This run uses the ASAP7 PDK with modified .lib files. The gates' delay, capacitance and power values were changed, so the results differ from those of the original ASAP7. The other PDK files (.lef, .gds, wire RC) are unchanged.

**config.mk**
```make
export PLATFORM = asap7
export DESIGN_NAME = quad_decoder
export DESIGN_NICKNAME = d
export VERILOG_FILES = /design/src/rtl/quad_decoder_pkg.sv /design/src/rtl/quad_input_filter.sv /design/src/rtl/quad_decoder.sv
export SDC_FILE = /design/constraint.sdc
export NUM_CORES = 1
export LEC_CHECK = 0
export BC_NLDM_LIB_FILES = /design/modified/asap7sc7p5t_AO_RVT_FF_nldm_211120.lib /design/modified/asap7sc7p5t_INVBUF_RVT_FF_nldm_220122.lib /design/modified/asap7sc7p5t_OA_RVT_FF_nldm_211120.lib /design/modified/asap7sc7p5t_SIMPLE_RVT_FF_nldm_211120.lib /design/modified/asap7sc7p5t_SEQ_RVT_FF_nldm_220123.lib
export BUFFER_PORTS_ARGS = -buffer_cell BUFx2_ASAP7_75t_R
export CAP_MARGIN = 40
export CORE_MARGIN = 1
export CORE_UTILIZATION = 53
export CORNER = BC
export CTS_BUF_LIST = BUFx8_ASAP7_75t_R
export CTS_CLUSTER_DIAMETER = 5
export DETAILED_ROUTE_END_ITERATION = 12
export HOLD_SLACK_MARGIN = 2.0
export PLACE_DENSITY = 0.79
export RECOVER_POWER = 100
export SYNTH_ARGS = -nofsm -noshare
export SYNTH_HDL_FRONTEND = slang
export SYNTH_HIERARCHICAL = 1
export SYNTH_MINIMUM_KEEP_SIZE = 0
export SYNTH_SLANG_ARGS = --single-unit
```
**constraint.sdc**
```tcl
# times in ps, capacitances in fF
create_clock -name CLK -period 540 [get_ports CLK]
set_input_delay 54 -clock CLK [delete_from_list [all_inputs] [get_ports CLK]]
set_output_delay 54 -clock CLK [all_outputs]
set_load 5 [all_outputs]
```
**src/rtl/quad_decoder_pkg.sv**
```systemverilog
// Shared definitions for the quadrature decoder.
// Holds the {A,B} quadrature state encodings, the decoder FSM state
// constants, the default speed window for a 125 MHz clock and the
// transition classifier used by the decoder.
package quad_decoder_pkg;

    // Quadrature states written as {A,B}; forward order is S00->S10->S11->S01
    localparam logic [1:0] S00 = 2'b00;
    localparam logic [1:0] S10 = 2'b10;
    localparam logic [1:0] S11 = 2'b11;
    localparam logic [1:0] S01 = 2'b01;

    // Decoder FSM states
    localparam logic [0:0] PRIME = 1'b0;
    localparam logic [0:0] RUN   = 1'b1;

    // Speed window counter width and the 100 ms gate at 125 MHz (length minus one)
    localparam int unsigned   WINDOW_WIDTH        = 27;
    localparam logic [26:0]   SPEED_WINDOW_125MHZ = 27'd12499999;

    // Classification of one previous->current quadrature transition
    typedef enum logic [1:0] {
        STEP_NONE    = 2'd0,
        STEP_FWD     = 2'd1,
        STEP_REV     = 2'd2,
        STEP_ILLEGAL = 2'd3
    } step_t;

    // Any single-bit change is either the forward successor or, failing that, a reverse step
    function automatic step_t quad_step(input logic [1:0] prev, input logic [1:0] cur);
        step_t step;
        step = STEP_NONE;
        if (prev != cur) begin
            if ((prev ^ cur) == 2'b11) begin
                step = STEP_ILLEGAL;
            end else begin
                case (prev)
                    S00:     step = (cur == S10) ? STEP_FWD : STEP_REV;
                    S10:     step = (cur == S11) ? STEP_FWD : STEP_REV;
                    S11:     step = (cur == S01) ? STEP_FWD : STEP_REV;
                    default: step = (cur == S00) ? STEP_FWD : STEP_REV;
                endcase
            end
        end
        return step;
    endfunction

endpackage

```
**src/rtl/quad_input_filter.sv**
```systemverilog
// Two-flop synchroniser followed by a persistence filter for one encoder pin.
// A change on the synchronised pin is accepted only after it has differed from
// the filtered value on FILTER_LEN consecutive cycles.
// Ports:
//   clk      - system clock
//   rst      - synchronous active-high reset
//   pin      - raw asynchronous encoder input
//   filtered - filtered pin level (registered)
//   quiet_c  - no pending change anywhere in the sync/filter chain (combinational)
module quad_input_filter #(
    parameter logic [3:0] FILTER_LEN = 4'd8
) (
    input  logic clk,
    input  logic rst,
    input  logic pin,
    output logic filtered,
    output logic quiet_c
);

    localparam int unsigned CNT_WIDTH = 4;

    logic                 meta_q;
    logic                 sync_q;
    logic [CNT_WIDTH-1:0] cnt_q;
    logic [CNT_WIDTH-1:0] cnt_d;
    logic                 filt_d;

    // Filter next state: count disagreeing cycles, accept on the FILTER_LEN-th
    always_comb begin
        cnt_d  = '0;
        filt_d = filtered;
        if (sync_q != filtered) begin
            if (cnt_q == FILTER_LEN - 4'd1) begin
                filt_d = sync_q;
            end else begin
                cnt_d = cnt_q + CNT_WIDTH'(1);
            end
        end
    end

    // Synchroniser and filter registers
    always_ff @(posedge clk) begin
        if (rst) begin
            meta_q   <= 1'b0;
            sync_q   <= 1'b0;
            cnt_q    <= '0;
            filtered <= 1'b0;
        end else begin
            meta_q   <= pin;
            sync_q   <= meta_q;
            cnt_q    <= cnt_d;
            filtered <= filt_d;
        end
    end

    // Both sync stages agree with the filtered level, so nothing is in flight
    assign quiet_c = (meta_q == filtered) && (sync_q == filtered);

endmodule

```
**src/rtl/quad_decoder.sv**
```systemverilog
// Quadrature encoder reader for one motor channel.
// Filters ENC_A/ENC_B, decodes them at 4x resolution into a wrapping signed
// POSITION, tracks DIR, flags illegal double transitions on ERR and, when
// QUAD_SPEED_EN is defined, reports edges per SPEED_WINDOW+1 cycles on SPEED.
// Configuration macro: QUAD_SPEED_EN (undefined: SPEED=0, SPEED_VALID=0).
// Ports:
//   CLK         - system clock, rising edge
//   RST         - synchronous active-high reset
//   ENC_A/ENC_B - asynchronous encoder channels
//   CLR         - synchronous clear of POSITION and ERR
//   POSITION    - signed wrapping edge count
//   DIR         - 1 = last counted edge forward, 0 = reverse
//   SPEED       - signed edge count of the last complete window
//   SPEED_VALID - one-cycle pulse when SPEED updates
//   ERR         - sticky illegal-transition flag
module quad_decoder
    import quad_decoder_pkg::*;
#(
    parameter int unsigned              POS_WIDTH    = 16,
    parameter logic [3:0]               FILTER_LEN   = 4'd8,
    parameter logic [WINDOW_WIDTH-1:0]  SPEED_WINDOW = SPEED_WINDOW_125MHZ
) (
    input  logic                 CLK,
    input  logic                 RST,
    input  logic                 ENC_A,
    input  logic                 ENC_B,
    input  logic                 CLR,
    output logic [POS_WIDTH-1:0] POSITION,
    output logic                 DIR,
    output logic [POS_WIDTH-1:0] SPEED,
    output logic                 SPEED_VALID,
    output logic                 ERR
);

    localparam int unsigned CNT_WIDTH = 4;

    logic                 a_filt;
    logic                 b_filt;
    logic                 a_quiet_c;
    logic                 b_quiet_c;
    logic [1:0]           cur;

    logic [0:0]           state_q;
    logic [0:0]           state_d;
    logic [1:0]           prev_q;
    logic [1:0]           prev_d;
    logic [CNT_WIDTH-1:0] prime_cnt_q;
    logic [CNT_WIDTH-1:0] prime_cnt_d;
    logic [POS_WIDTH-1:0] pos_d;
    logic                 dir_d;
    logic                 err_d;
    step_t                step;

    quad_input_filter #(
        .FILTER_LEN (FILTER_LEN)
    ) u_filter_a (
        .clk      (CLK),
        .rst      (RST),
        .pin      (ENC_A),
        .filtered (a_filt),
        .quiet_c  (a_quiet_c)
    );

    quad_input_filter #(
        .FILTER_LEN (FILTER_LEN)
    ) u_filter_b (
        .clk      (CLK),
        .rst      (RST),
        .pin      (ENC_B),
        .filtered (b_filt),
        .quiet_c  (b_quiet_c)
    );

    assign cur = {a_filt, b_filt};

    // Decoder next state: PRIME waits for quiet inputs, RUN counts transitions
    always_comb begin
        state_d     = state_q;
        prev_d      = cur;
        prime_cnt_d = '0;
        pos_d       = POSITION;
        dir_d       = DIR;
        err_d       = ERR;
        step        = STEP_NONE;

        case (state_q)
            PRIME: begin
                // Pending pin changes restart the settle count so the resting state is adopted, not counted
                if ((cur == prev_q) && a_quiet_c && b_quiet_c) begin
                    if (prime_cnt_q == FILTER_LEN - 4'd1) begin
                        state_d = RUN;
                    end else begin
                        prime_cnt_d = prime_cnt_q + CNT_WIDTH'(1);
                    end
                end
            end
            default: begin
                step = quad_step(prev_q, cur);
                case (step)
                    STEP_FWD: begin
                        pos_d = POSITION + POS_WIDTH'(1);
                        dir_d = 1'b1;
                    end
                    STEP_REV: begin
                        pos_d = POSITION - POS_WIDTH'(1);
                        dir_d = 1'b0;
                    end
                    STEP_ILLEGAL: begin
                        err_d = 1'b1;
                    end
                    default: begin
                    end
                endcase
            end
        endcase

        // Clear takes priority over a same-cycle count or error
        if (CLR) begin
            pos_d = '0;
            err_d = 1'b0;
        end
    end

    // Decoder state and position outputs
    always_ff @(posedge CLK) begin
        if (RST) begin
            state_q     <= PRIME;
            prev_q      <= S00;
            prime_cnt_q <= '0;
            POSITION    <= '0;
            DIR         <= 1'b0;
            ERR         <= 1'b0;
        end else begin
            state_q     <= state_d;
            prev_q      <= prev_d;
            prime_cnt_q <= prime_cnt_d;
            POSITION    <= pos_d;
            DIR         <= dir_d;
            ERR         <= err_d;
        end
    end

`ifdef QUAD_SPEED_EN
    localparam logic [POS_WIDTH-1:0] ACC_MAX = {1'b0, {(POS_WIDTH-1){1'b1}}};
    localparam logic [POS_WIDTH-1:0] ACC_MIN = ~ACC_MAX + POS_WIDTH'(1);

    logic [WINDOW_WIDTH-1:0] win_q;
    logic [WINDOW_WIDTH-1:0] win_d;
    logic [POS_WIDTH-1:0]    acc_q;
    logic [POS_WIDTH-1:0]    acc_d;
    logic [POS_WIDTH-1:0]    acc_next;
    logic [POS_WIDTH-1:0]    speed_d;
    logic                    valid_d;

    // Speed gate: saturating accumulator latched into SPEED at the terminal count
    always_comb begin
        win_d    = '0;
        acc_d    = '0;
        acc_next = acc_q;
        speed_d  = SPEED;
        valid_d  = 1'b0;

        if (state_q == RUN) begin
            if ((step == STEP_FWD) && (acc_q != ACC_MAX)) begin
                acc_next = acc_q + POS_WIDTH'(1);
            end else if ((step == STEP_REV) && (acc_q != ACC_MIN)) begin
                acc_next = acc_q - POS_WIDTH'(1);
            end

            if (win_q == SPEED_WINDOW) begin
                speed_d = acc_next;
                valid_d = 1'b1;
            end else begin
                acc_d = acc_next;
                win_d = win_q + WINDOW_WIDTH'(1);
            end
        end
    end

    // Speed registers
    always_ff @(posedge CLK) begin
        if (RST) begin
            win_q       <= '0;
            acc_q       <= '0;
            SPEED       <= '0;
            SPEED_VALID <= 1'b0;
        end else begin
            win_q       <= win_d;
            acc_q       <= acc_d;
            SPEED       <= speed_d;
            SPEED_VALID <= valid_d;
        end
    end
`else
    logic unused_speed_cfg;

    assign SPEED            = '0;
    assign SPEED_VALID      = 1'b0;
    assign unused_speed_cfg = ^SPEED_WINDOW;
`endif

endmodule
```
**asap7_excerpts/config.mk**
```make
# Excerpt of asap7/config.mk
# A value set with ?= is a default, which the design's own settings replace.
export DONT_USE_CELLS          = *x1p*_ASAP7* *xp*_ASAP7*
export DONT_USE_CELLS          += SDF* ICG*
export IO_PLACER_H             ?= M4
export IO_PLACER_V             ?= M5
export MIN_ROUTING_LAYER       ?= M2
export MIN_CLK_ROUTING_LAYER   ?= M4
export MAX_ROUTING_LAYER       ?= M7
```
**asap7_excerpts/tech.lef**
```lef
# Excerpt of asap7/lef/asap7_tech_1x_201209.lef
LAYER M1
  TYPE ROUTING ;
  DIRECTION VERTICAL ;
  PITCH 0.036 ;
  WIDTH 0.018 ;
END M1
LAYER M2
  TYPE ROUTING ;
  DIRECTION HORIZONTAL ;
  WIDTH 0.018 ;
  PITCH 0.045 0.036 ;
END M2
LAYER M3
  TYPE ROUTING ;
  DIRECTION VERTICAL ;
  PITCH 0.036 ;
  WIDTH 0.018 ;
END M3
LAYER M4
  TYPE ROUTING ;
  DIRECTION HORIZONTAL ;
  PITCH 0.048 ;
  WIDTH 0.024 ;
END M4
LAYER M5
  TYPE ROUTING ;
  DIRECTION VERTICAL ;
  PITCH 0.048 ;
  WIDTH 0.024 ;
END M5
LAYER M6
  TYPE ROUTING ;
  DIRECTION HORIZONTAL ;
  PITCH 0.064 ;
  WIDTH 0.032 ;
END M6
LAYER M7
  TYPE ROUTING ;
  DIRECTION VERTICAL ;
  PITCH 0.064 ;
  WIDTH 0.032 ;
  TYPE ROUTING ;
  DIRECTION VERTICAL ;
END M7
# Excerpt of asap7/lef/asap7sc7p5t_28_R_1x_220121a.lef
SITE asap7sc7p5t
  CLASS CORE ;
  SIZE 0.054 BY 0.270 ;
END asap7sc7p5t
```
**asap7_excerpts/setRC.tcl**
```tcl
# Excerpt of asap7/setRC.tcl
# Resistance in kohm and capacitance in fF, per um of wire. Final timing uses extracted values instead.
set_layer_rc -layer M2 -resistance 4.62311E-02 -capacitance 1.84542E-01
set_layer_rc -layer M3 -resistance 3.63251E-02 -capacitance 1.53955E-01
set_layer_rc -layer M4 -resistance 2.03083E-02 -capacitance 1.89434E-01
set_layer_rc -layer M5 -resistance 1.93005E-02 -capacitance 1.71593E-01
set_layer_rc -layer M6 -resistance 1.18619E-02 -capacitance 1.76146E-01
set_layer_rc -layer M7 -resistance 1.25311E-02 -capacitance 1.47030E-01
set_wire_rc -signal -resistance 3.23151E-02 -capacitance 1.73323E-01
set_wire_rc -clock -resistance 5.13971E-02 -capacitance 1.44549E-01
```
**asap7_excerpts/modified/cells.lib**
```liberty
/* Modified .lib (not the original ASAP7 values) */
/* Excerpt of the modified library that the flow read. Cells: for some kinds of gate, the type with
   the most instances after synthesis of run 1. Some cells of the worst setup path after synthesis
   of run 1 are included. Some of that path's arcs have their delay table, with only the index
   points near the path's slews and loads. Of an arc's conditions, only those that set its delay on
   the path are kept. Further tables are examples, with their first few index points only. Units and
   nominal conditions, the same in each file, are given once. Everything else is left out. */
/* /design/modified/asap7sc7p5t_AO_RVT_FF_nldm_211120.lib (modified) */
library (asap7sc7p5t_AO_RVT_FF_nldm_211120) {
  delay_model : table_lookup;
  capacitive_load_unit (1,ff);
  leakage_power_unit : "1pW";
  time_unit : "1ps";
  voltage_unit : "1V";
  nom_voltage : 0.77;
  lu_table_template (delay_template_7x7_x1) {
    variable_1 : input_net_transition;
    variable_2 : total_output_net_capacitance;
  }
  cell (AO21x1_ASAP7_75t_R) {
    area : 0.08748;
    leakage_power () {
      value : 68.8927;
    }
    pin (Y) {
      direction : output;
      function : "(A1 * A2) + (B)";
      timing () {
        related_pin : "A1";
        timing_sense : positive_unate;
        timing_type : combinational;
        cell_rise (delay_template_7x7_x1) {
          index_1 ("5, 10, 20");
          index_2 ("0.72, 1.44, 2.88");
          values ( \
            "14.7666, 17.4907, 22.37", \
            "15.818, 18.5466, 23.4194", \
            "17.5589, 20.3374, 25.262" \
          );
        }
      }
    }
    pin (A1) {
      direction : input;
      capacitance : 0.818411;
    }
    pin (A2) {
      direction : input;
      capacitance : 0.837108;
    }
    pin (B) {
      direction : input;
      capacitance : 0.837491;
    }
  }
}
/* /design/modified/asap7sc7p5t_INVBUF_RVT_FF_nldm_220122.lib (modified) */
library (asap7sc7p5t_INVBUF_RVT_FF_nldm_211120) {
  lu_table_template (delay_template_7x7_x1) {
    variable_1 : input_net_transition;
    variable_2 : total_output_net_capacitance;
  }
  power_lut_template (power_template_7x7_x1) {
    variable_1 : input_transition_time;
    variable_2 : total_output_net_capacitance;
  }
  cell (BUFx2_ASAP7_75t_R) {
    area : 0.0729;
    leakage_power () {
      value : 133.077;
    }
    pin (Y) {
      direction : output;
      function : "A";
      timing () {
        related_pin : "A";
        timing_sense : positive_unate;
        timing_type : combinational;
        cell_fall (delay_template_7x7_x1) {
          index_1 ("5, 10, 20");
          index_2 ("2.88, 5.76");
          values ( \
            "23.0961, 28.7431", \
            "25.5227, 31.1263", \
            "30.1615, 35.7691" \
          );
        }
      }
      internal_power () {
        related_pin : "A";
        rise_power (power_template_7x7_x1) {
          index_1 ("5, 10, 20");
          index_2 ("1.44, 2.88");
          values ( \
            "0.173486, 0.181404", \
            "0.168294, 0.175187", \
            "0.163884, 0.168701" \
          );
        }
      }
    }
    pin (A) {
      direction : input;
      capacitance : 0.519338;
    }
  }
  cell (INVx1_ASAP7_75t_R) {
    area : 0.04374;
    leakage_power () {
      value : 43.3795;
    }
    pin (Y) {
      direction : output;
      function : "!A";
    }
    pin (A) {
      direction : input;
      capacitance : 0.64953;
    }
  }
  cell (INVx2_ASAP7_75t_R) {
    area : 0.05832;
    pin (Y) {
      direction : output;
      function : "!A";
      timing () {
        related_pin : "A";
        timing_sense : negative_unate;
        timing_type : combinational;
        cell_rise (delay_template_7x7_x1) {
          index_1 ("20, 40, 80");
          index_2 ("1.44, 2.88");
          values ( \
            "13.4621, 18.3585", \
            "17.8941, 24.3703", \
            "24.0303, 32.8676" \
          );
        }
      }
    }
    pin (A) {
      direction : input;
      capacitance : 1.25443;
    }
  }
}
/* /design/modified/asap7sc7p5t_OA_RVT_FF_nldm_211120.lib (modified) */
library (asap7sc7p5t_OA_RVT_FF_nldm_211120) {
  lu_table_template (delay_template_7x7_x1) {
    variable_1 : input_net_transition;
    variable_2 : total_output_net_capacitance;
  }
  cell (OA33x2_ASAP7_75t_R) {
    area : 0.1458;
    pin (Y) {
      direction : output;
      function : "(A1 * B1) + (A1 * B2) + (A1 * B3) + (A2 * B1) + (A2 * B2) + (A2 * B3) + (A3 * B1) + (A3 * B2) + (A3 * B3)";
      timing () {
        related_pin : "A2";
        timing_sense : positive_unate;
        timing_type : combinational;
        when : "(!A1 * !A3 * B1 * B2 * B3)";
        cell_fall (delay_template_7x7_x1) {
          index_1 ("5, 10, 20, 40");
          index_2 ("1.44, 2.88, 5.76");
          values ( \
            "44.1109, 48.7475, 56.1116", \
            "45.8078, 50.4306, 57.7975", \
            "49.2054, 53.8449, 61.2327", \
            "56.2701, 60.9184, 68.2951" \
          );
        }
      }
    }
    pin (A1) {
      direction : input;
      capacitance : 0.717378;
    }
    pin (A2) {
      direction : input;
      capacitance : 0.681265;
    }
    pin (A3) {
      direction : input;
      capacitance : 0.760792;
    }
    pin (B1) {
      direction : input;
      capacitance : 0.759918;
    }
    pin (B2) {
      direction : input;
      capacitance : 0.735831;
    }
    pin (B3) {
      direction : input;
      capacitance : 0.804616;
    }
  }
  cell (OAI21x1_ASAP7_75t_R) {
    area : 0.11664;
    leakage_power () {
      value : 128.204;
    }
    pin (Y) {
      direction : output;
      function : "(!A1 * !A2) + (!B)";
    }
    pin (A1) {
      direction : input;
      capacitance : 1.53662;
    }
    pin (A2) {
      direction : input;
      capacitance : 1.33786;
    }
    pin (B) {
      direction : input;
      capacitance : 1.70982;
    }
  }
}
/* /design/modified/asap7sc7p5t_SIMPLE_RVT_FF_nldm_211120.lib (modified) */
library (asap7sc7p5t_SIMPLE_RVT_FF_nldm_250407) {
  lu_table_template (delay_template_7x7) {
    variable_1 : input_net_transition;
    variable_2 : total_output_net_capacitance;
  }
  power_lut_template (power_template_7x7) {
    variable_1 : input_transition_time;
    variable_2 : total_output_net_capacitance;
  }
  cell (AND2x2_ASAP7_75t_R) {
    area : 0.08748;
    cell_leakage_power : 91.3895;
    leakage_power () {
      value : 91.3895;
    }
    pin (Y) {
      direction : output;
      function : "(A * B)";
      timing () {
        related_pin : "B";
        timing_sense : positive_unate;
        timing_type : combinational;
        cell_fall (delay_template_7x7) {
          index_1 ("10, 20, 40");
          index_2 ("1.44, 2.88");
          values ( \
            "18.2187, 20.8434", \
            "21.9604, 24.5673", \
            "27.5881, 30.3599" \
          );
        }
      }
    }
    pin (A) {
      direction : input;
      capacitance : 0.52594;
    }
    pin (B) {
      direction : input;
      capacitance : 0.53662;
    }
  }
  cell (FAx1_ASAP7_75t_R) {
    area : 0.20412;
    cell_leakage_power : 149.793;
    leakage_power () {
      value : 149.793;
    }
    pin (CON) {
      direction : output;
      function : "(!A * !B) + (!A * !CI) + (!B * !CI)";
      timing () {
        related_pin : "CI";
        timing_sense : negative_unate;
        timing_type : combinational;
        when : "(A * !B)";
        cell_fall (delay_template_7x7) {
          index_1 ("20, 40");
          index_2 ("1.44, 2.88");
          values ( \
            "30.7198, 40.6695", \
            "38.8827, 50.5775" \
          );
        }
      }
    }
    pin (SN) {
      direction : output;
      function : "(A * B * !CI) + (A * !B * CI) + (!A * B * CI) + (!A * !B * !CI)";
    }
    pin (A) {
      direction : input;
      capacitance : 2.6767;
    }
    pin (B) {
      direction : input;
      capacitance : 2.93699;
    }
    pin (CI) {
      direction : input;
      capacitance : 2.16319;
    }
  }
  cell (NAND2x1_ASAP7_75t_R) {
    area : 0.08748;
    cell_leakage_power : 61.3392;
    leakage_power () {
      value : 61.3392;
    }
    pin (Y) {
      direction : output;
      function : "(!A) + (!B)";
    }
    pin (A) {
      direction : input;
      capacitance : 1.1653;
    }
    pin (B) {
      direction : input;
      capacitance : 1.16699;
    }
  }
  cell (NAND2x2_ASAP7_75t_R) {
    area : 0.1458;
    pin (Y) {
      direction : output;
      function : "(!A) + (!B)";
      timing () {
        related_pin : "A";
        timing_sense : negative_unate;
        timing_type : combinational;
        cell_fall (delay_template_7x7) {
          index_1 ("20, 40, 80");
          index_2 ("1.44, 2.88");
          values ( \
            "14.5812, 18.3364", \
            "17.0703, 21.8567", \
            "18.9668, 25.4405" \
          );
        }
      }
    }
    pin (A) {
      direction : input;
      capacitance : 2.26702;
    }
    pin (B) {
      direction : input;
      capacitance : 2.3995;
    }
  }
  cell (NOR2x1_ASAP7_75t_R) {
    area : 0.08748;
    cell_leakage_power : 69.2681;
    leakage_power () {
      value : 69.2681;
    }
    pin (Y) {
      direction : output;
      function : "(!A * !B)";
      timing () {
        related_pin : "A";
        timing_sense : negative_unate;
        timing_type : combinational;
        cell_rise (delay_template_7x7) {
          index_1 ("5, 10, 20");
          index_2 ("0.72, 1.44");
          values ( \
            "11.7382, 15.0063", \
            "13.8466, 17.219", \
            "16.5629, 20.5838" \
          );
        }
      }
    }
    pin (A) {
      direction : input;
      capacitance : 1.11123;
    }
    pin (B) {
      direction : input;
      capacitance : 1.12627;
    }
  }
  cell (OR4x1_ASAP7_75t_R) {
    area : 0.10206;
    cell_leakage_power : 72.3875;
    leakage_power () {
      value : 72.3875;
    }
    pin (Y) {
      direction : output;
      function : "(A) + (B) + (C) + (D)";
      timing () {
        related_pin : "D";
        timing_sense : positive_unate;
        timing_type : combinational;
        cell_fall (delay_template_7x7) {
          index_1 ("80, 160, 320");
          index_2 ("1.44, 2.88, 5.76");
          values ( \
            "73.1686, 82.946, 99.2424", \
            "85.1896, 95.4374, 112.312", \
            "107.825, 118.875, 136.564" \
          );
        }
      }
    }
    pin (A) {
      direction : input;
      capacitance : 0.854009;
    }
    pin (B) {
      direction : input;
      capacitance : 0.797739;
    }
    pin (C) {
      direction : input;
      capacitance : 0.796034;
    }
    pin (D) {
      direction : input;
      capacitance : 0.819576;
    }
  }
  cell (TIELOx1_ASAP7_75t_R) {
    area : 0.04374;
    cell_leakage_power : 1.77316;
    leakage_power () {
      value : 1.77316;
    }
    pin (L) {
      direction : output;
      function : "0";
    }
  }
  cell (XNOR2x1_ASAP7_75t_R) {
    area : 0.17496;
    pin (Y) {
      direction : output;
      function : "(A * B) + (!A * !B)";
      timing () {
        related_pin : "B";
        timing_sense : positive_unate;
        timing_type : combinational;
        when : "A";
        cell_fall (delay_template_7x7) {
          index_1 ("10, 20, 40");
          index_2 ("0.72, 1.44");
          values ( \
            "22.8735, 25.6127", \
            "27.5614, 30.3", \
            "34.2835, 37.1068" \
          );
        }
      }
    }
    pin (A) {
      direction : input;
      capacitance : 1.59716;
    }
    pin (B) {
      direction : input;
      capacitance : 1.61428;
    }
  }
  cell (XNOR2x2_ASAP7_75t_R) {
    area : 0.16038;
    cell_leakage_power : 172.889;
    leakage_power () {
      value : 172.889;
    }
    pin (Y) {
      direction : output;
      function : "(A * B) + (!A * !B)";
      internal_power () {
        related_pin : "B";
        rise_power (power_template_7x7) {
          index_1 ("5, 10, 20");
          index_2 ("1.44, 2.88");
          values ( \
            "1.25563, 1.27545", \
            "1.24364, 1.26227", \
            "1.23637, 1.25537" \
          );
        }
      }
    }
    pin (A) {
      direction : input;
      capacitance : 1.02813;
    }
    pin (B) {
      direction : input;
      capacitance : 0.963623;
    }
  }
}
/* /design/modified/asap7sc7p5t_SEQ_RVT_FF_nldm_220123.lib (modified) */
library (asap7sc7p5t_SEQ_RVT_FF_nldm_220123) {
  lu_table_template (delay_template_7x7) {
    variable_1 : input_net_transition;
    variable_2 : total_output_net_capacitance;
  }
  power_lut_template (passive_power_template_7x1) {
    variable_1 : input_transition_time;
  }
  cell (DFFHQNx1_ASAP7_75t_R) {
    area : 0.2916;
    leakage_power () {
      value : 183.852;
    }
    pin (QN) {
      direction : output;
      function : "IQN";
      timing () {
        related_pin : "CLK";
        timing_sense : non_unate;
        timing_type : rising_edge;
        cell_fall (delay_template_7x7) {
          index_1 ("5, 10");
          index_2 ("0.72, 1.44, 2.88");
          values ( \
            "37.6986, 41.8731, 48.6316", \
            "39.4828, 43.661, 50.4211" \
          );
        }
      }
    }
    pin (CLK) {
      direction : input;
      capacitance : 0.605532;
      internal_power () {
        when : "(!D * !QN)";
        fall_power (passive_power_template_7x1) {
          index_1 ("5, 10");
          values ( \
            "0.693441, 0.687844" \
          );
        }
      }
    }
    pin (D) {
      direction : input;
      capacitance : 0.720766;
    }
    ff (IQN,IQNN) {
      clocked_on : "CLK";
      next_state : "!D";
    }
  }
}
```
Results with the modified .lib:
Yosys cells after proc, flatten, opt, wreduce, memory -nomap -nowiden
Index checks and enable logic that the tools add are counted.
{"block": "op_classes", "addsub": 5, "multipliers": 0, "div": 0, "order_cmp": 0, "n_eq_ne": 20, "n_shift": 0, "mux": 13, "bitwise": 4, "n_reduce_logical": 15}
{"operator": "16-bit one-hot mux with 2 select lines", "count": 1}
{"operator": "16-bit by 1-bit adder with 16-bit output (second input constant)", "count": 1}
{"operator": "16-bit by 1-bit subtractor with 16-bit output (second input constant)", "count": 1}
{"operator": "2-bit == test (second input constant)", "count": 7}
{"operator": "2-bit two-way mux", "count": 7}
{"operator": "4-bit by 1-bit adder with 4-bit output (second input constant)", "count": 3}
{"operator": "4-bit by 3-bit == test with 1-bit output (second input constant)", "count": 3}
{"operator": "2-bit AND reduction", "count": 4}
{"operator": "2-bit one-hot mux with 3 select lines", "count": 1}
{"operator": "3-bit OR reduction", "count": 2}
{"operator": "1-bit == test", "count": 4}
{"operator": "2-bit by 1-bit == test with 1-bit output (second input constant)", "count": 2}
{"operator": "1-bit logical AND", "count": 4}
{"operator": "2-bit zero test", "count": 2}
{"operator": "4-bit OR reduction", "count": 1}
{"operator": "1-bit two-way mux", "count": 3}
{"operator": "1-bit NOT", "count": 3}
{"operator": "2-bit == test", "count": 1}
{"operator": "1-bit inequality test", "count": 2}
{"operator": "2-bit inequality test", "count": 1}
{"operator": "1-bit one-hot mux with 2 select lines", "count": 1}
{"operator": "2-bit nonzero test", "count": 1}
{"operator": "2-bit OR reduction", "count": 1}
{"operator": "2-bit XOR", "count": 1}
{"block": "totals", "register_bits": 39, "latch_bits": 0, "ram_bits": 0, "romBits": 0, "inputBits": 5, "output_inout_bits": 35, "mem_count": 0}

Depth between registers and ports, before layout
Gate-level depths: netlist of run 1.
{"block": "depth", "ltp_word": 9, "mapped_depth": 14, "depth_no_buf": 11}

Modules after synthesis
The synthesis of run 1 kept the hierarchy.
{"mod": "quad_decoder", "n_inst": 1, "cells_each": 216, "area_per_inst_um2": 25.311, "seq_area_each_um2": 7.290}
{"mod": "quad_input_filter", "n_inst": 2, "cells_each": 29, "area_per_inst_um2": 4.024, "seq_area_each_um2": 2.041}

Worst setup path after synthesis of run 1
No wires, ideal clock.
{"block": "synth_path", "kind": "reg2reg", "from": "reg u_filter_a.filtered", "to": "reg POSITION[14]", "setup_ps": 9.3, "arrival_time_ps": 585.5, "required_time_ps": 530.7, "path_slack_ps": -54.8, "stages_incl_launch_ff": 15, "path_buffers": 3, "path_cell_list": "DFFHQNx1 -> BUFx2 -> INVx1 -> XOR2x2 -> NAND2x2 -> INVx2 -> BUFx3 -> BUFx3 -> FAx1 -> OR4x1 -> OR3x1 -> OR3x1 -> OA33x2 -> XNOR2x1 -> AND2x2"}
{"block": "synth_via", "elab_chain_len": 9, "word_cells_on_any_way": 20, "cone_classes": "eq/ne (7); mux (9); bitwise (1); reduce/logical (3)"}
{"element": "start: declaration", "line": "quad_input_filter.sv:16", "text": "output logic filtered,"}
{"element": "start signal: assignment", "line": "quad_input_filter.sv:52", "text": "filtered <= filt_d;"}
{"element": "2-bit by 1-bit == test with 1-bit output, or another cell as far along", "line": "quad_decoder_pkg.sv:40", "text": "S11: step = (cur == S01) ? STEP_FWD : STEP_REV;"}
{"element": "2-bit two-way mux, on equally long branches"}
{"element": "2-bit one-hot mux with 3 select lines", "line": "quad_decoder_pkg.sv:37", "text": "case (prev)"}
{"element": "2-bit two-way mux", "line": "quad_decoder_pkg.sv:34", "text": "if ((prev ^ cur) == 2'b11) begin"}
{"element": "2-bit two-way mux *", "line": "quad_decoder_pkg.sv:33", "text": "if (prev != cur) begin"}
{"element": "2-bit two-way mux *", "line": "quad_decoder.sv:86", "text": "case (state_q)"}
{"element": "2-bit == test / 2-bit by 1-bit == test with 1-bit output (equally long branches)", "line": "quad_decoder.sv:99", "text": "case (step)"}
{"element": "2-bit nonzero test (no source line)"}
{"element": "2-bit AND reduction (no source line)"}
{"element": "end signal: assignment", "line": "quad_decoder.sv:137", "text": "POSITION <= pos_d;"}
{"element": "end: declaration", "line": "quad_decoder.sv:28", "text": "output logic [POS_WIDTH-1:0] POSITION,"}
Every way passes the cells marked *; elsewhere a longest branch is shown, timed or not. The select of a mux whose other input is x is not followed.
A chain may end at the register's enable or synchronous reset.

Worst setup path after layout of run 1
Ends and elaborated chain as after synthesis.

Use of the excerpt's cells after synthesis of run 1
{"lib_cell": "DFFHQNx1", "count": 39, "total_area_um2": 11.372}
{"lib_cell": "INVx1", "count": 31, "total_area_um2": 1.356}
{"lib_cell": "BUFx2", "count": 30, "total_area_um2": 2.187}
{"lib_cell": "AND2x2", "count": 23, "total_area_um2": 2.012}
{"lib_cell": "XNOR2x2", "count": 13, "total_area_um2": 2.085}
{"lib_cell": "OR4x1", "count": 13, "total_area_um2": 1.327}
{"lib_cell": "AO21x1", "count": 11, "total_area_um2": 0.962}
{"lib_cell": "NAND2x1", "count": 10, "total_area_um2": 0.875}
{"lib_cell": "NOR2x1", "count": 9, "total_area_um2": 0.787}
{"lib_cell": "OAI21x1", "count": 8, "total_area_um2": 0.933}
{"lib_cell": "INVx2", "count": 3, "total_area_um2": 0.175}
{"lib_cell": "XNOR2x1", "count": 2, "total_area_um2": 0.350}
{"lib_cell": "FAx1", "count": 1, "total_area_um2": 0.204}
{"lib_cell": "NAND2x2", "count": 1, "total_area_um2": 0.146}
{"lib_cell": "OA33x2", "count": 1, "total_area_um2": 0.146}
{"lib_cell": "TIELOx1", "count": 1, "total_area_um2": 0.044}
{"lib_cell": "types not in the excerpt (17)", "count": 78, "total_area_um2": 8.398}
{"lib_cell": "all cells", "count": 274, "total_area_um2": 33.359}

Worst setup path after synthesis of run 1, arc by arc
No wires, ideal clock.
{"block": "synth_path_start", "kind": "reg2reg", "launch_clk_at_ps": 0.0}
{"lib_cell": "DFFHQNx1", "pins": "CLK to QN", "edge_in_out": "rise to fall", "input_slew_ps": 0.0, "fanout": 1, "load_cap_fF": 0.52, "cell_delay_ps": 34.8, "out_arrival_ps": 34.8}
{"lib_cell": "BUFx2", "pins": "A to Y", "edge_in_out": "fall to fall", "input_slew_ps": 13.6, "fanout": 5, "load_cap_fF": 5.09, "cell_delay_ps": 31.5, "out_arrival_ps": 66.3}
{"lib_cell": "INVx1", "pins": "A to Y", "edge_in_out": "fall to rise", "input_slew_ps": 23.3, "fanout": 3, "load_cap_fF": 2.58, "cell_delay_ps": 26.0, "out_arrival_ps": 92.3}
{"lib_cell": "XOR2x2", "pins": "B to Y", "edge_in_out": "rise to rise", "input_slew_ps": 33.6, "fanout": 2, "load_cap_fF": 3.09, "cell_delay_ps": 54.2, "out_arrival_ps": 146.5}
{"lib_cell": "NAND2x2", "pins": "A to Y", "edge_in_out": "rise to fall", "input_slew_ps": 22.3, "fanout": 3, "load_cap_fF": 2.57, "cell_delay_ps": 17.9, "out_arrival_ps": 164.4}
{"lib_cell": "INVx2", "pins": "A to Y", "edge_in_out": "fall to rise", "input_slew_ps": 31.4, "fanout": 2, "load_cap_fF": 1.41, "cell_delay_ps": 15.9, "out_arrival_ps": 180.3}
{"lib_cell": "BUFx3", "pins": "A to Y", "edge_in_out": "rise to rise", "input_slew_ps": 18.8, "fanout": 10, "load_cap_fF": 7.70, "cell_delay_ps": 32.3, "out_arrival_ps": 212.6}
{"lib_cell": "BUFx3", "pins": "A to Y", "edge_in_out": "rise to rise", "input_slew_ps": 27.5, "fanout": 10, "load_cap_fF": 11.16, "cell_delay_ps": 39.6, "out_arrival_ps": 252.2}
{"lib_cell": "FAx1", "pins": "CI to CON", "edge_in_out": "rise to fall", "input_slew_ps": 37.8, "fanout": 4, "load_cap_fF": 2.54, "cell_delay_ps": 46.8, "out_arrival_ps": 298.9}
{"lib_cell": "OR4x1", "pins": "D to Y", "edge_in_out": "fall to fall", "input_slew_ps": 81.4, "fanout": 4, "load_cap_fF": 3.30, "cell_delay_ps": 85.5, "out_arrival_ps": 384.4}
{"lib_cell": "OR3x1", "pins": "C to Y", "edge_in_out": "fall to fall", "input_slew_ps": 47.4, "fanout": 2, "load_cap_fF": 1.66, "cell_delay_ps": 57.9, "out_arrival_ps": 442.4}
{"lib_cell": "OR3x1", "pins": "C to Y", "edge_in_out": "fall to fall", "input_slew_ps": 27.7, "fanout": 1, "load_cap_fF": 0.68, "cell_delay_ps": 46.4, "out_arrival_ps": 488.7}
{"lib_cell": "OA33x2", "pins": "A2 to Y", "edge_in_out": "fall to fall", "input_slew_ps": 17.2, "fanout": 1, "load_cap_fF": 1.61, "cell_delay_ps": 48.8, "out_arrival_ps": 537.5}
{"lib_cell": "XNOR2x1", "pins": "B to Y", "edge_in_out": "fall to fall", "input_slew_ps": 19.2, "fanout": 1, "load_cap_fF": 0.54, "cell_delay_ps": 26.5, "out_arrival_ps": 564.0}
{"lib_cell": "AND2x2", "pins": "B to Y", "edge_in_out": "fall to fall", "input_slew_ps": 22.8, "fanout": 1, "load_cap_fF": 0.72, "cell_delay_ps": 21.4, "out_arrival_ps": 585.5}
{"block": "synth_capture", "arrival_time_ps": 585.5, "required_time_ps": 530.7, "path_slack_ps": -54.8}

Results with the modified .lib:
==> results of run 1 <==
[stage by stage]
stage	hold slack, ps	util, %	std cells	setup slack (ps)
after detailed placement	50.1	56.7	339	29.5
after CTS	10.6	59.0	347	35.3
after global placement	50.4	56.7	339	34.8
after global routing	10.3	58.8	347	11.0
final	10.2	58.8	347	23.7
after floorplan	48.5	-	290	-18.0
[synth_stat cells (9+ instances only)]
library cell	n
AND2x2	23
DFFHQNx1	39
NOR2x1	9
AO21x1	11
OR3x1	13
XOR2x2	9
XNOR2x2	13
NAND2x1	10
INVx1	31
OR4x1	13
AND3x1	17
BUFx2	30
[power groups by stage]
stage | combinational, W | clock (W) | sequential [W]
after detailed placement | 0.0000117 | 0 | 0.000109
after global routing | 0.0000123 | 0.0000902 | 0.000105
after floorplan | 0.0000127 | 0 | 0.000109
final | 0.0000118 | 0.0000863 | 0.000105
after CTS | 0.0000117 | 0.0000868 | 0.000105
after global placement | 0.0000116 | 0 | 0.000109
[final cells by class]
type,instances,area [µm²],area share (%)
multi-input combinational,165,17.6,48.6
sequential,39,11.4,31.3
timing repair buffer,26,1.91,5.26
tap,58,1.69,4.66
inverter,34,1.56,4.30
clock buffer,5,0.875,2.41
tie,17,0.744,2.05
clock inverter,3,0.525,1.45
[registers in the layout, summed over array words and instances (netlist names)]
signal	flops
prev_q	2
u_filter_a/filtered	1
DIR	1
u_filter_a/cnt_q	4
u_filter_b/filtered	1
u_filter_a/meta_q	1
u_filter_b/meta_q	1
u_filter_b/sync_q	1
u_filter_b/cnt_q	4
prime_cnt_q	4
ERR	1
state_q	1
POSITION	16
u_filter_a/sync_q	1
[cells by family (layout without fill, tap and decap cells)]
family	after synthesis	count (layout)	synth area share, %
flops	39	39	34.1
xor+xnor	24	24	11.6
fa+ha+maj	1	1	0.612
other cells	1	17	0.131
compound gates	32	32	10.5
simple gates	108	108	30.2
buf+inv	69	68	12.8
[per-layer routing]
| metal | up-vias | wire length [µm] |
|---|---|---|
| M3 | 112 | 271 |
| M2 | 1184 | 193 |
| M4 | 33 | 40 |
| M7 | - | 0 |
| M1 | 892 | - |
| M6 | 0 | 0 |
| M5 | 0 | 22 |
[critical path: stages (launching register included)]
cell and delay, ps:
DFFHQNx1 55, INVx4 15, XOR2x2 48, NAND2x2 15, INVx1 28, FAx1 45
OR4x1 93, OR3x1 65, OR3x1 49, OA33x2 50, XNOR2x1 29, AND2x2 21
[final timing paths]
kind	start	to	slack, ps
worst min register to register	ERR$_SDFFE_PP0P_	ERR$_SDFFE_PP0P_	51
worst max register to register	u_filter_a/filtered$_SDFFE_PP0P_	POSITION[14]$_SDFFE_PP0P_	24
worst min-delay path	CLR	ERR$_SDFFE_PP0P_	10
worst max-delay path	u_filter_a/filtered$_SDFFE_PP0P_	POSITION[14]$_SDFFE_PP0P_	24
==> impl_metrics.env, run 1 <==
export IMPL_p_seq_share_pct=51.7
export IMPL_ys_async_sr_fraction_pct=0
export IMPL_coreArea_um2=61.7
export IMPL_m4_usage_pct=2.65
export IMPL_grt_pass1_wl_um=878
export IMPL_yosysSeqAreaShare_pct=34.1
export IMPL_maxCapViolCount=0
export IMPL_grt_busiest_layer="M3"
export IMPL_diodes=0
export IMPL_synth_area_leaders="DFFHQNx1, BUFx2, XNOR2x2"
export IMPL_holdPathStages=2
export IMPL_routedWlPerCell_um=1.52
export IMPL_finalSetupViolCount=0
export IMPL_required_ps=596
export IMPL_grt_use_m2_pct=13.6
export IMPL_synthDominantCellAreaShare_pct=34.1
export IMPL_synthesis_area_um2=33.4
export IMPL_hpwlAfterDp_um=400
export IMPL_pwr_share_clk_pct=42.5
export IMPL_gp_congestion=0.526
export IMPL_nNetsFinal=294
export IMPL_worstMarginPinSlew_ps=169
export IMPL_grt_pass1_vias=2118
export IMPL_die_area_um2=98.7
export IMPL_grt_usage_pct=6.77
export IMPL_die_x_um=9.93
export IMPL_hold_viol_final=0
export IMPL_io_pins=40
export IMPL_combPwrFrac_pct=5.8
export IMPL_min_period_ps=516
export IMPL_outcome="finished, final reports clean"
export IMPL_mostFrequentLayoutCells="DFFHQNx1, INVx1, BUFx2, AND2x2"
export IMPL_slew_headroom_pct=47.2
export IMPL_hp_class="primary input to flip-flop"
export IMPL_cts_resized=0
export IMPL_grt_max_degree=20
export IMPL_drt_vias_per_instance=6.40
export IMPL_cts_buffers=5
export IMPL_clk_pin_slew_ps=22
export IMPL_p_int_w=0.000145
export IMPL_fin_crit_sh_pct=95.6
export IMPL_overflow=0
export IMPL_fillers=356
export IMPL_path_class="flip-flop to flip-flop"
export IMPL_synthToLayoutAreaGrowth_pct=8.87
export IMPL_postSynthCellCount=274
export IMPL_p_total_w=0.000203
export IMPL_design_area_um2=36.3
export IMPL_placed_area_um2=35.0
export IMPL_finalClockSkew_ps=3.78
export IMPL_start_util_pct=54.0
export IMPL_ff2ff_path_depth=11
export IMPL_finalWirelength_um=528
export IMPL_setup_tns_ps=0
export IMPL_cts_hold_buf=0
export IMPL_cts_sinks=39
export IMPL_cp_end_kind="flip-flop"
export IMPL_drc=0
export IMPL_dr_pass1_iters=2
export IMPL_p_sw_share_pct=28.8
export IMPL_cts_htree_levels=2
export IMPL_clock_fmax_mhz=1940
export IMPL_synth_area_leader_cell="DFFHQNx1"
export IMPL_die_y_um=9.93
export IMPL_ant_nets=0
export IMPL_grt_util_m3_pct=14.2
export IMPL_final_common_cell="DFFHQNx1"
export IMPL_cts_root_buffer="BUFx8"
export IMPL_ys_warn_count=34
export IMPL_drtIter0Drc=22
export IMPL_crit_arrival_ps=573
export IMPL_drive_above_1_share_pct=33.9
export IMPL_synth_ff_type="DFFHQNx1"
export IMPL_cts_setup_buffers=0
export IMPL_synth_avg_cell_area_um2=0.122
export IMPL_startpoint_type="flip-flop"
export IMPL_cts_tree="done"
export IMPL_slew_violations=0
export IMPL_peakVddDrop_mv=1.45
export IMPL_clkLatencyLatePin_ps=57
export IMPL_synth_seq_cells=39
export IMPL_vias=2221
export IMPL_portBuffers=22
export IMPL_clk_path_buf_depth=2
export IMPL_leakagePower_nw=27.8
export IMPL_grt_setup_unrepaired="false"
export IMPL_power_density_nw_per_um2=5590
export IMPL_rows=29
export IMPL_power_switching_w=0.0000584
export IMPL_crit_fanout=4
export IMPL_synth_cell_types=33
(Power assumes the default switching activity.)
==> run 2: changes to the inputs <==
- HOLD_SLACK_MARGIN: 2.0 -> default
- MAX_ROUTING_LAYER: default -> M5
Results with the modified .lib:
==> impl_metrics.env, run 2 (synthesis gave the netlist of run 1 again) <==
export IMPL_outcome="finished, final reports clean"
export IMPL_placed_area_um2=35.0
export IMPL_portBuffers=22
export IMPL_synthToLayoutAreaGrowth_pct=8.57
export IMPL_dp_slack_ps=28.5
export IMPL_hpwlAfterDp_um=391
export IMPL_dr_pass1_iters=4
export IMPL_largest_reg_flops=16
export IMPL_grt_max_degree=20
export IMPL_regMostFlops="POSITION"
export IMPL_setup_slack_ps=29.7
export IMPL_cts_resized=0
export IMPL_startpoint_type="flip-flop"
export IMPL_nNetsFinal=294
export IMPL_grt_usage_pct=8.79
export IMPL_cts_root_buffer="BUFx8"
export IMPL_hp_class="primary input to flip-flop"
export IMPL_die_x_um=9.93
export IMPL_drc=0
export IMPL_final_cells=347
export IMPL_design_area_um2=36.2
export IMPL_clkLatencyLatePin_ps=57
export IMPL_power_density_nw_per_um2=5620
export IMPL_finalWirelength_um=516
export IMPL_die_y_um=9.93
export IMPL_cts_htree_levels=2
export IMPL_hold_viol_final=0
export IMPL_diodes=0
export IMPL_fin_crit_sh_pct=94.5
export IMPL_drtIter0Drc=31
export IMPL_leakagePower_nw=27.7
export IMPL_required_ps=596
export IMPL_die_area_um2=98.7
export IMPL_finalSetupViolCount=0
export IMPL_slew_violations=0
export IMPL_min_period_ps=510
export IMPL_worstMarginPinSlew_ps=170
export IMPL_crit_arrival_ps=566
export IMPL_placedCellCount=339
export IMPL_maxCapViolCount=0
export IMPL_path_buf_inv=2
export IMPL_drt_vias_per_instance=6.24
export IMPL_routedWlPerCell_um=1.49
export IMPL_mostFrequentLayoutCells="DFFHQNx1, INVx1, BUFx2, AND2x2"
export IMPL_io_pins=40
export IMPL_vias=2165
export IMPL_ant_nets=0
export IMPL_cp_end_kind="flip-flop"
export IMPL_timing_hold_ws_ps=9.85
export IMPL_start_util_pct=54.0
export IMPL_cpLargestDelayFamily="simple AND/OR/NAND/NOR gates"
export IMPL_cts_hold_buf=0
export IMPL_clk_path_buf_depth=2
export IMPL_path_class="flip-flop to flip-flop"
export IMPL_fillers=338
export IMPL_grt_pass1_vias=2111
export IMPL_crit_fanout=4
export IMPL_grt_pass1_wl_um=887
export IMPL_peakVddDrop_mv=1.37
export IMPL_drive_above_1_share_pct=33.2
export IMPL_critical_path_max_stage_delay_ps=93
export IMPL_crit_chain="INVx1 > XNOR2x1 > NAND2x1 > INVx2 > FAx1 > OR4x1 > OR3x1 > OR3x1 > OA33x2 > XNOR2x1 > AND2x2"
export IMPL_cts_tree="done"
export IMPL_setup_tns_ps=0
export IMPL_clk_pin_slew_ps=23
export IMPL_grt_setup_unrepaired="false"
export IMPL_crit_slowest_cell="OR4x1"
export IMPL_cts_buffers=5
export IMPL_coreArea_um2=61.7
export IMPL_cts_setup_buffers=0
export IMPL_slew_headroom_pct=47.0
export IMPL_final_common_cell="DFFHQNx1"
export IMPL_overflow=0
export IMPL_finalClockSkew_ps=3.92
export IMPL_gp_congestion=0.575
export IMPL_clock_fmax_mhz=1960
export IMPL_cts_sinks=39
export IMPL_rows=29
[run 2: power by group]
group	total [W]	switching [W]	internal, W
clock network	0.0000870	0.0000495	0.0000375
logic	0.0000118	0.00000838	0.00000339
registers	0.000105	0.00000125	0.000104
total	0.000204	0.0000591	0.000145
[run 2: layout make-up]
type                    instances  area, µm²  area share, %
clock buffers                   5      0.875           2.42
well taps                      58       1.69           4.67
repair buffers                 26       1.91           5.27
multi-input cells             165       17.6           48.5
flip-flops and latches         39       11.4           31.4
clock inverters                 3      0.496           1.37
tie cells                      17      0.744           2.05
inverters                      34       1.57           4.35
[run 2: through the flow]
stage	power (W)	utilization [%]
after global routing	0.000208	58.7
after detailed placement	0.000121	56.7
after global placement	0.000121	56.7
final	0.000204	58.7
after CTS	0.000204	59.0
after floorplan	0.000122	-
[run 2: path summary, 6_finish.rpt]
check                              startpoint                   endpoint  slack, ps  cells past startpoint
max          u_filter_b/filtered$_SDFFE_PP0P_  POSITION[14]$_SDFFE_PP0P_         30                     11
min                                       CLR           ERR$_SDFFE_PP0P_         10                      2
max reg2reg  u_filter_b/filtered$_SDFFE_PP0P_  POSITION[14]$_SDFFE_PP0P_         30                     11
min reg2reg                  ERR$_SDFFE_PP0P_           ERR$_SDFFE_PP0P_         51                      1
[run 2: layer usage]
metal  GRT usage (%)  wire [µm]  vias to the layer above
M7                 -          0                        -
M6                 -          0                        0
M5              2.11         20                        0
M4              2.48         38                       29
M3              14.2        256                      112
M2              13.9        201                     1132
M1                 -          -                      892
==> run 3: changes to the inputs <==
- SETUP_SLACK_MARGIN: default -> 50.0
Results with the modified .lib:
==> impl_metrics.env, run 3 (synthesis gave the netlist of run 1 again) <==
export IMPL_fin_crit_sh_pct=91.6
export IMPL_drive_above_1_share_pct=33.8
export IMPL_grt_max_degree=20
export IMPL_slew_violations=0
export IMPL_grt_pass1_vias=2061
export IMPL_design_area_um2=36.2
export IMPL_maxCapViolCount=0
export IMPL_cp_end_kind="flip-flop"
export IMPL_leakagePower_nw=28.0
export IMPL_clk_path_buf_depth=2
export IMPL_start_util_pct=54.0
export IMPL_startpoint_type="flip-flop"
export IMPL_cts_root_buffer="BUFx8"
export IMPL_setup_tns_ps=0
export IMPL_dr_pass1_iters=3
export IMPL_nNetsFinal=295
export IMPL_grt_setup_unrepaired="true"
export IMPL_p_seq_share_pct=51.8
export IMPL_hp_class="primary input to flip-flop"
export IMPL_diodes=0
export IMPL_die_area_um2=98.7
export IMPL_io_pins=40
export IMPL_path_buf_inv=2
export IMPL_p_sw_share_pct=28.5
export IMPL_r2r_start="u_filter_a/filtered$_SDFFE_PP0P_"
export IMPL_clkLatencyLatePin_ps=56
export IMPL_cts_htree_levels=2
export IMPL_rows=29
export IMPL_combPwrFrac_pct=5.9
export IMPL_fillers=363
export IMPL_crit_fanout=4
export IMPL_routedWlPerCell_um=1.47
export IMPL_portBuffers=22
export IMPL_die_y_um=9.93
export IMPL_clk_pin_slew_ps=21
export IMPL_crit_chain="INVx4 > XOR2x2 > NAND2x2 > INVx1 > FAx1 > OR4x1 > OR3x1 > OR3x1 > OA33x2 > XNOR2x1 > AND2x2"
export IMPL_gp_congestion=0.592
export IMPL_placed_area_um2=35.0
export IMPL_finalClockSkew_ps=2.78
export IMPL_setup_slack_ps=45.5
export IMPL_cts_sinks=39
export IMPL_power_switching_w=0.0000576
export IMPL_min_period_ps=494
export IMPL_finalSetupViolCount=0
export IMPL_path_class="flip-flop to flip-flop"
export IMPL_crit_slowest_cell="OR4x1"
export IMPL_slew_headroom_pct=49.2
export IMPL_overflow=0
export IMPL_power_density_nw_per_um2=5590
export IMPL_clock_fmax_mhz=2020
export IMPL_pwr_share_clk_pct=42.3
export IMPL_hold_viol_final=0
export IMPL_wl_m4_um=34
export IMPL_worstMarginPinSlew_ps=163
export IMPL_regMostFlops="POSITION"
export IMPL_vias=2133
export IMPL_hpwlAfterDp_um=399
export IMPL_cts_buffers=5
export IMPL_coreArea_um2=61.7
export IMPL_wl_m2_um=193
export IMPL_critical_path_max_stage_delay_ps=80
export IMPL_crit_arrival_ps=550
export IMPL_drt_vias_per_instance=6.13
export IMPL_crit_start="u_filter_a/filtered$_SDFFE_PP0P_"
export IMPL_ant_nets=0
export IMPL_die_x_um=9.93
export IMPL_worstHoldStart="CLR"
export IMPL_required_ps=595
export IMPL_outcome="finished, final reports clean"
export IMPL_peakVddDrop_mv=1.32
export IMPL_crit_top_cell="OR3x1"
export IMPL_drtIter0Drc=18
export IMPL_grt_usage_pct=8.71
export IMPL_finalWirelength_um=513
export IMPL_synthToLayoutAreaGrowth_pct=8.48
export IMPL_p_int_w=0.000145
export IMPL_grt_pass1_wl_um=872
export IMPL_dp_slack_ps=29.9
export IMPL_cts_tree="done"
export IMPL_route_m3_wl_um=265
export IMPL_drc=0
export IMPL_final_common_cell="DFFHQNx1"
export IMPL_mostFrequentLayoutCells="DFFHQNx1, INVx1, BUFx2, AND2x2"
export IMPL_cpLargestDelayFamily="simple AND/OR/NAND/NOR gates"
export IMPL_largest_reg_flops=16
-- run 3: layer usage --
metal / track usage [%] / vias up / share of wire [%]
M1: - / 895 / -
M2: 13.5 / 1124 / 38
M3: 14.3 / 86 / 52
M4: 2.32 / 28 / 6.6
M5: 2.24 / 0 / 3.9
M6: - / 0 / 0
M7: - / - / 0
-- run 3: worst paths after layout --
| kind | endpoint | slack, ps | cells past startpoint |
|---|---|---|---|
| min reg2reg | ERR$_SDFFE_PP0P_ | 50 | 1 |
| min | ERR$_SDFFE_PP0P_ | 12 | 2 |
| max | POSITION[14]$_SDFFE_PP0P_ | 46 | 11 |
| max reg2reg | POSITION[14]$_SDFFE_PP0P_ | 46 | 11 |
-- run 3: power groups by stage --
stage | clock [W] | combinational, W | sequential, W
2_1_floorplan | 0 | 0.0000127 | 0.000109
4_1_cts | 0.0000867 | 0.0000117 | 0.000105
6_report | 0.0000856 | 0.0000119 | 0.000105
3_5_place_dp | 0 | 0.0000117 | 0.000109
3_3_place_gp | 0 | 0.0000116 | 0.000109
5_1_grt | 0.0000892 | 0.0000124 | 0.000105
-- run 3: cell type report --
| cell class | count | area (µm²) | area share (%) |
|---|---|---|---|
| Sequential cell | 39 | 11.4 | 31.4 |
| Clock buffer | 5 | 0.875 | 2.42 |
| Timing Repair Buffer | 27 | 1.98 | 5.48 |
| Inverter | 34 | 1.56 | 4.31 |
| Tap cell | 58 | 1.69 | 4.67 |
| Multi-Input combinational cell | 165 | 17.6 | 48.7 |
| Clock inverter | 3 | 0.335 | 0.927 |
| Tie cell | 17 | 0.744 | 2.05 |
-- run 3: through the flow --
step | cells | utilization [%] | hold WS, ps | power [W]
after floorplan | 290 | - | 48.5 | 0.000122
after global placement | 339 | 56.7 | 50.9 | 0.000121
after detailed placement | 339 | 56.7 | 50.3 | 0.000121
after CTS | 348 | 58.8 | 11.8 | 0.000203
after global routing | 348 | 58.6 | 11.2 | 0.000207
final | 348 | 58.6 | 11.7 | 0.000202
-- run 3: what timing repair did --
item                                    CTS  global route
endpoints found under the setup margin    2             1
hold buffers                              0             0
gates resized for setup                   0             0
pin swaps                                 1             3
setup buffers                             1             0
